## src/rtl/noc_router_pkg.sv

```systemverilog
// Shared definitions for the cardinal NoC router: port/VC indices and flit header layout.
// Types and constants only; no logic.
package noc_router_pkg;

  localparam int N_PORTS  = 5;
  localparam int PORT_UP    = 0;
  localparam int PORT_DOWN  = 1;
  localparam int PORT_LEFT  = 2;
  localparam int PORT_RIGHT = 3;
  localparam int PORT_PE    = 4;

  localparam logic VC_EVEN = 1'b0;
  localparam logic VC_ODD  = 1'b1;

  localparam int FLIT_W      = 64;
  localparam int FLIT_VC_BIT = 63;
  localparam int FLIT_DIRX   = 62;
  localparam int FLIT_DIRY   = 61;
  localparam int FLIT_HOPX_HI = 55;
  localparam int FLIT_HOPX_LO = 52;
  localparam int FLIT_HOPY_HI = 51;
  localparam int FLIT_HOPY_LO = 48;

  // Upper 16 bits of a flit; bits 60:56 are reserved.
  typedef struct packed {
    logic       vc;
    logic       dir_x;
    logic       dir_y;
    logic [4:0] rsvd;
    logic [3:0] hop_x;
    logic [3:0] hop_y;
  } hdr_t;

  typedef struct packed {
    hdr_t        hdr;
    logic [47:0] payload;
  } flit_t;

endpackage

```

## src/rtl/rr_pick_onehot.sv

```systemverilog
// Round-robin pick: first request at or above the one-hot priority, wrapping.
// Purely combinational, zero latency; no backpressure (caller gates the result).
module rr_pick_onehot #(
  parameter int N = 5
) (
  input  logic [N-1:0] req,
  input  logic [N-1:0] prio,
  output logic [N-1:0] gnt
);

  logic [2*N-1:0] dbl_req;
  logic [2*N-1:0] dbl_prio;
  logic [2*N-1:0] dbl_gnt;

  // Subtracting the pointer from the doubled request vector clears exactly the
  // first set bit at or above it; masking isolates that bit, folding undoes the wrap.
  assign dbl_req  = {req, req};
  assign dbl_prio = {{N{1'b0}}, prio};
  assign dbl_gnt  = dbl_req & ~(dbl_req - dbl_prio);
  assign gnt      = dbl_gnt[N-1:0] | dbl_gnt[2*N-1:N];

endmodule

```

## src/rtl/vc_output_port_scheduler.sv

```systemverilog
// Per-output-port round-robin scheduler for even/odd VCs; polarity picks the competing VC.
// Grant is same-cycle combinational; a full output buffer on the active VC freezes grant and state.
module vc_output_port_scheduler
  import noc_router_pkg::*;
#(
  parameter int N_REQ        = N_PORTS,
  parameter int CNT_W        = 4,
  parameter int STARVE_LIMIT = 8
) (
  input  logic             clk,
  input  logic             reset,
  input  logic             polarity,
  input  logic [N_REQ-1:0] req_even,
  input  logic [N_REQ-1:0] req_odd,
  input  logic             out_full_even,
  input  logic             out_full_odd,
  output logic [N_REQ-1:0] gnt,
  output logic             gnt_valid,
  output logic             gnt_vc,
  output logic [N_REQ-1:0] prio_even,
  output logic [N_REQ-1:0] prio_odd,
  output logic             starve_err
);

  localparam logic [CNT_W-1:0] CNT_MAX  = '1;
  localparam logic [31:0]      LIMIT_U  = STARVE_LIMIT;
  localparam logic [N_REQ-1:0] PRIO_RST = N_REQ'(1);

  logic [N_REQ-1:0]            prio_even_q;
  logic [N_REQ-1:0]            prio_odd_q;
  logic [N_REQ-1:0][CNT_W-1:0] cnt_even_q;
  logic [N_REQ-1:0][CNT_W-1:0] cnt_odd_q;
  logic                        starve_q;

  logic [N_REQ-1:0]            act_req;
  logic [N_REQ-1:0]            act_prio;
  logic                        act_full;
  logic                        eligible;
  logic [N_REQ-1:0]            pick;
  logic [N_REQ-1:0]            prio_next;
  logic [N_REQ-1:0][CNT_W-1:0] cnt_act;
  logic [N_REQ-1:0][CNT_W-1:0] cnt_upd;
  logic                        starve_hit;

  assign act_req  = polarity ? req_odd      : req_even;
  assign act_prio = polarity ? prio_odd_q   : prio_even_q;
  assign act_full = polarity ? out_full_odd : out_full_even;
  assign eligible = ~act_full & ~reset;

  rr_pick_onehot #(.N(N_REQ)) u_pick (
    .req  (act_req),
    .prio (act_prio),
    .gnt  (pick)
  );

  assign gnt       = eligible ? pick : '0;
  assign gnt_valid = |gnt;
  assign gnt_vc    = polarity ? VC_ODD : VC_EVEN;
  assign prio_even = prio_even_q;
  assign prio_odd  = prio_odd_q;
  assign starve_err = starve_q;

  // The winner moves to lowest priority: the pointer lands just past it.
  assign prio_next = {gnt[N_REQ-2:0], gnt[N_REQ-1]};

  always_comb begin
    cnt_act    = polarity ? cnt_odd_q : cnt_even_q;
    cnt_upd    = cnt_act;
    starve_hit = 1'b0;
    for (int i = 0; i < N_REQ; i++) begin
      if (gnt[i] || !act_req[i]) begin
        cnt_upd[i] = '0;
      end else if (cnt_act[i] != CNT_MAX) begin
        cnt_upd[i] = cnt_act[i] + CNT_W'(1);
      end
      if (32'(cnt_upd[i]) >= LIMIT_U) begin
        starve_hit = eligible;
      end
    end
  end

  always_ff @(posedge clk or posedge reset) begin
    if (reset) begin
      prio_even_q <= PRIO_RST;
      prio_odd_q  <= PRIO_RST;
      cnt_even_q  <= '0;
      cnt_odd_q   <= '0;
      starve_q    <= 1'b0;
    end else begin
      if (eligible) begin
        if (polarity) begin
          cnt_odd_q <= cnt_upd;
          if (gnt_valid) prio_odd_q <= prio_next;
        end else begin
          cnt_even_q <= cnt_upd;
          if (gnt_valid) prio_even_q <= prio_next;
        end
      end
      if (starve_hit) starve_q <= 1'b1;
    end
  end

endmodule

```

## config.mk

```make
export PLATFORM = ihp-sg13g2
export DESIGN_NAME = vc_output_port_scheduler
export DESIGN_NICKNAME = d
export VERILOG_FILES = /design/src/rtl/noc_router_pkg.sv /design/src/rtl/rr_pick_onehot.sv /design/src/rtl/vc_output_port_scheduler.sv
export SDC_FILE = /design/constraint.sdc
export NUM_CORES = 1
export LEC_CHECK = 0
export BUFFER_PORTS_ARGS = -buffer_cell sg13g2_buf_4
export CORE_MARGIN = 20
export CORE_UTILIZATION = 28
export CTS_CLUSTER_DIAMETER = 40
export DETAILED_ROUTE_END_ITERATION = 10
export SLEW_MARGIN = 15
export SYNTH_ARGS = -nofsm -noshare
export SYNTH_HDL_FRONTEND = slang
export SYNTH_SLANG_ARGS = --single-unit
```

## constraint.sdc

```tcl
create_clock -name clk -period 2.29 [get_ports clk]
set_input_delay 0.458 -clock clk [delete_from_list [all_inputs] [get_ports clk]]
set_output_delay 0.458 -clock clk [all_outputs]
set_load 0.05 [all_outputs]
```

* Word level (Yosys, flattened, before mapping)
Index checks and enable logic that the tools add are counted.
** Storage, ports and cells
- Flip-flop bits (word level) :: 51
- Input port bits :: 15
- Output and inout port bits :: 18
- Logic and storage cells :: 72
** Operators by class
- Add/subtract/negate cells :: 6
- Order comparisons :: 5
- Eq/ne operators :: 5
- Mux-type cells :: 21
- Bitwise gates (word level) :: 7
- Reduce and logical (&&, ||, !) cells :: 15
** Operators with widths (number)
- 4-bit 2-to-1 mux :: 10
- 4-bit by 1-bit adder with 4-bit output, second input constant :: 5
- 4-bit greater-or-equal comparator, second input constant :: 5
- 20-bit 2-to-1 mux :: 1
- 4-bit != test, second input constant :: 5
- 5-bit 2-to-1 mux :: 3
- 10-bit bitwise AND :: 1
- 10-bit inverter :: 1
- 10-bit by 5-bit subtractor with 10-bit output :: 1
- 1-bit 2-to-1 mux :: 7
- 3-bit AND reduction :: 2
- 1-bit logical NOT :: 5
- 1-bit logical OR :: 5
- 5-bit OR :: 1
- 5-bit OR reduction :: 1
- 2-bit AND reduction :: 2
- 1-bit inverter :: 3
- 1-bit bitwise AND :: 1

* Longest topological paths before layout
- Word-level depth :: 14
- Gate-level depth with buffers :: 14

* Modules after synthesis
From an unflattened synthesis, not the netlist that was laid out.
** Second synthesis, totals
- Cell total of the unflattened synthesis :: 334
- Area total of the unflattened synthesis :: 5711.5 µm²
** Modules (own cells, without submodules)
- vc_output_port_scheduler :: times used 1, cells an instance 276, area each 5185.5 µm²
- rr_pick_onehot :: times used 1, cells an instance 58, area each 526.0 µm²

* Worst setup path before layout
No wires, ideal clock.
- Path kind :: input to output
- Start :: input port polarity
- End :: output port gnt_valid
- Arrival :: 1.985 ns
- Data required time :: 1.832 ns
- Slack :: -0.153 ns
- Stages :: 13
- Path buffers :: 5
- Path through :: buf_16 -> mux2_1 -> buf_4 -> nand2b_1 -> o21ai_1 -> a221oi_1 -> buf_2 -> a221oi_1 -> nand3b_1 -> buf_8 -> and4_1 -> buf_8 -> nand2_1
** Between the ends
- Longest elaborated chain between the ends :: 7
** RTL lines
- start: declaration :: line vc_output_port_scheduler.sv:12 : input logic polarity,
- 5-bit 2-to-1 mux, on equally long branches :: line vc_output_port_scheduler.sv:45, vc_output_port_scheduler.sv:46
- 10-bit by 5-bit subtractor with 10-bit output :: line rr_pick_onehot.sv:19 : assign dbl_gnt = dbl_req & ~(dbl_req - dbl_prio);
- 10-bit inverter :: line rr_pick_onehot.sv:19
- 10-bit bitwise AND :: line rr_pick_onehot.sv:19
- 5-bit OR :: line rr_pick_onehot.sv:20 : assign gnt = dbl_gnt[N-1:0] | dbl_gnt[2*N-1:N];
- 5-bit 2-to-1 mux * :: line vc_output_port_scheduler.sv:56 : assign gnt = eligible ? pick : '0;
- 5-bit OR reduction * :: line vc_output_port_scheduler.sv:57 : assign gnt_valid = |gnt;
- end: declaration :: line vc_output_port_scheduler.sv:18 : output logic gnt_valid,
Every way passes the cells marked *; elsewhere a longest branch is shown, timed or not.

* Final worst setup path
- Start :: input port req_even[3]
- End :: output port gnt_valid
** Between the ends
- Longest elaborated chain between the ends :: 7
** RTL lines
- start: declaration :: line vc_output_port_scheduler.sv:13 : input logic [N_REQ-1:0] req_even,
- 5-bit 2-to-1 mux * :: line vc_output_port_scheduler.sv:45 : assign act_req = polarity ? req_odd : req_even;
- 10-bit by 5-bit subtractor with 10-bit output :: line rr_pick_onehot.sv:19
- 10-bit inverter :: line rr_pick_onehot.sv:19
- 10-bit bitwise AND * :: line rr_pick_onehot.sv:19
- 5-bit OR * :: line rr_pick_onehot.sv:20
- 5-bit 2-to-1 mux * :: line vc_output_port_scheduler.sv:56
- 5-bit OR reduction * :: line vc_output_port_scheduler.sv:57
Marked as above.

==> results.md <==
- Result of the run: finished clean
- Worst Setup Start Kind: primary input
- Cell Chain, Critical Path: buf_8 -> xor2_1 -> mux2_2 -> o21ai_1 -> buf_2 -> a22oi_1 -> a221oi_1 -> nand3b_1 -> and4_1 -> nand2_2 -> buf_8
- Routed Antenna Nets: 0
- Clock Root Buffer: buf_8
- Unrepaired setup endpoints after global routing: yes
- VDD IR-drop max: 0.00373 V
- Die W: 187 um
- Vias per cell: between 6 and 7
- Top Layer Used: Metal4
- Layout Cells excl Fill: between 400 and 500
- Setup TNS Final: 0 ns
- Fmax: 444 MHz
- R2r worst-path depth: 12
- Worst slew pin tran: approximately 0.29 ns
- Crit end category: output pin
- DR pass1 iterations: 4
- Worst reg2reg endpoint: prio_even[1]$_DFFE_PP0P_
- Routability congestion estimate: just under 0.5
- Levels on crit path: 11
- Total power: 0.00311 W
- Wire length on Metal4: approximately 330 um
- Antenna cell count: 0
- Num rows: 38
- Layout cell share with drive strength beyond 1: 0.130
- Placed Area: approximately 0.0066 mm^2
- Synth top area share: 0.416
- Crit-path leading delay family: compound AO/OA/AOI/OAI gates
- GRT Overall Usage: 0.0469
- Leakage power: ~900 nW
- Initial DRC count: approximately 170
- Metal3 wire len: roughly 5500 um
- WP buf/inv: 3
- Synthesis-to-layout area growth: 17.3%
- Max-Cap Viols: 0
- Setup violators final: 0
- Register area share after synthesis: 0.416
- Final Critical Period: roughly 2.2 ns
- Syn avg cell area: 14.9 um^2
- Synthesized area: approximately 0.006 mm^2
- Via count: ~3000
- Vias in the first global route: 3087
- CP endpoint: gnt_valid
- Die height: between 150 and 200 um
- Ys Warns: 1
- Inst Count DP: 461
- NumNets Final: around 500
- Slew Limit Headroom: 0.886
- Wl on Metal2: 6030 um
- Final slew viol count: 0
- Power Dens Cells: roughly 440 mW/mm^2
- Setup CP Type: in -> out
- Worst Hold Margin: ~0.30 ns
- Reg2Reg Launch Point: prio_even[1]$_DFFE_PP0P_
- Post-Synthesis Cells: approximately 400
- Syn nets: 419
- Initial Utilization: 0.287
- Final hold violations: 0
- First-pass GRT wire length: approximately 19000 um
- Clock skew: 0.00672 ns
- WL final: about 12000 um
- N_taps: 0
- Port Buffer Count: 32
- Hold Crit Class: reg -> reg
- Clock-pin slew on the worst setup and hold paths: 0.03 ns
- Yosys cell types: 31
- CTS tree: done
- CP max FO: 4
- Synth area leader: dfrbpq_1
- Area contributors post-synth: dfrbpq_1, mux2_1, o21ai_1
- I/O pin count: 33
- Sink Count: 51
- DRC Markers: 0
- Max-fanout violation count: 0
- FF-to-FF setup slack: ~0.34 ns
- Final Cell Area: slightly above 0.007 mm^2
- WP data required: between 1.5 and 2 ns
- Synth Register Bits: 51
- Grt ovf: 0
- Critical Path Source: req_even[3]
- Crit-path most repeated cell: buf_8
- Core ar.: roughly 0.021 mm^2
- Initial antenna violation count: 0
- Crit-path max cell delay: 0.20 ns
- Ys flop type: dfrbpq_1
- CP max stage cell: a221oi_1
- Htree depth: 3
- Clock buffer depth: 2
- Worst-Skew Late Latency: 0.18 ns
- Pin count of the biggest net entering global routing: 9
- Data arrival, critical path: about 1.8 ns
- HPWL Detailed: between 9000 and 10000 um
- Fill cell count: 1370
- Die area: 0.0348 mm^2
- Final worst-path cycle share: 0.983
- TritonCTS Buffers: 9
- Avg WL per Cell: 24.4 um
## worst min-delay path by stage
stage	cells after the start	slack, ns	from	end
6_report	2	0.30	cnt_odd_q[9]$_DFFE_PP0P_	cnt_odd_q[9]$_DFFE_PP0P_
4_1_cts	2	0.30	cnt_odd_q[9]$_DFFE_PP0P_	cnt_odd_q[9]$_DFFE_PP0P_
5_1_grt	2	0.32	cnt_even_q[14]$_DFFE_PP0P_	cnt_even_q[14]$_DFFE_PP0P_
3_3_place_gp	2	0.29	cnt_odd_q[9]$_DFFE_PP0P_	cnt_odd_q[9]$_DFFE_PP0P_
3_5_place_dp	2	0.29	cnt_odd_q[9]$_DFFE_PP0P_	cnt_odd_q[9]$_DFFE_PP0P_
2_1_floorplan	2	0.27	cnt_odd_q[9]$_DFFE_PP0P_	cnt_odd_q[9]$_DFFE_PP0P_
## report_power, final
group          switching, W  internal [W]  total [W]
combinational      0.000522      0.000442   0.000964
clock              0.000229      0.000296   0.000526
sequential         0.000136       0.00149    0.00162
total              0.000887       0.00222    0.00311
## repair_timing
item | 4_1_cts | 5_1_grt
endpoints found under the setup margin | 3 | 6
hold buffers | 0 | 0
setup buffers | 2 | 9
pin swaps | 1 | 9
gates resized for setup | 0 | 25
hold endpoints to repair | 0 | 0
## worst register-to-register path, delay by kind of cell, from the launching register on
family / cells / stage delay, ns
compound gates: 4 / 0.53
simple gates: 3 / 0.41
buf+inv: 3 / 0.34
mux: 2 / 0.32
flops: 1 / 0.24
## cells in the mapped netlist (2+ instances only)
library cell	instances
buf_2	7
nand2_1	59
a21o_2	2
xnor2_1	4
nand2b_1	13
nand3_1	16
nor3_1	12
nor2b_1	6
and4_1	3
nor4_1	4
dfrbpq_1	51
mux2_1	29
buf_1	21
o21ai_1	51
nand4_1	3
a21oi_1	30
or3_1	3
inv_1	14
buf_8	2
nor2_1	24
a221oi_1	5
nand3b_1	4
or2_1	5
a21o_1	14
xor2_1	6
and2_1	6
a22oi_1	6
## per-stage QoR
stage / util / setup slack (ns)
finish: 0.336 / 0.0401
global route: 0.336 / -0.0671
CTS: 0.326 / 0.00307
detailed placement: 0.314 / -0.0546
global placement: 0.314 / -0.00202
floorplan: - / -0.0584
## layout by cell type, fill, tap and decap left out, drive strengths merged, types with 4 or more instances in the layout
cell / n
nand3: 16
nor2: 24
dfrbpq: 51
mux2: 29
nand2: 59
inv: 20
xor2: 6
xnor2: 4
a22oi: 6
or2: 5
nand2b: 13
nand3b: 4
nor2b: 6
buf: 109
nor4: 4
o21ai: 51
a21oi: 30
and2: 6
a21o: 16
nor3: 12
a221oi: 5
## cell type report
class | count | area (um^2) | share of cell area
inverter | 15 | 90.7 | 0.0129
clock buffer | 9 | 212 | 0.0301
clock inverter | 5 | 27.2 | 0.00386
timing repair buffer | 100 | 1070 | 0.152
sequential | 51 | 2500 | 0.355
multi-input combinational | 306 | 3150 | 0.446
## kinds of logic (layout without fill, tap and decap cells)
family | Yosys count | after routing | synth area share
buffers and inverters | 47 | 129 | 0.0682
AOI/OAI and AO/OA | 108 | 108 | 0.180
and+or+nand+nor | 159 | 159 | 0.225
xor gates and xnor gates | 10 | 10 | 0.0242
DFF | 51 | 51 | 0.416
muxes | 29 | 29 | 0.0876
## routing by layer
metal | track usage | up-vias
Metal1 | - | 1591
Metal2 | 0.111 | 1371
Metal3 | 0.0796 | 57
Metal4 | 0 | 0
Metal5 | 0 | -
## state kept, by name (all words and copies together), names as in the netlist
| register | cells |
|---|---|
| prio_odd | 5 |
| starve_err | 1 |
| cnt_even_q | 20 |
| prio_even | 5 |
| cnt_odd_q | 20 |
Note: power is estimated with default switching activity, not from simulation.
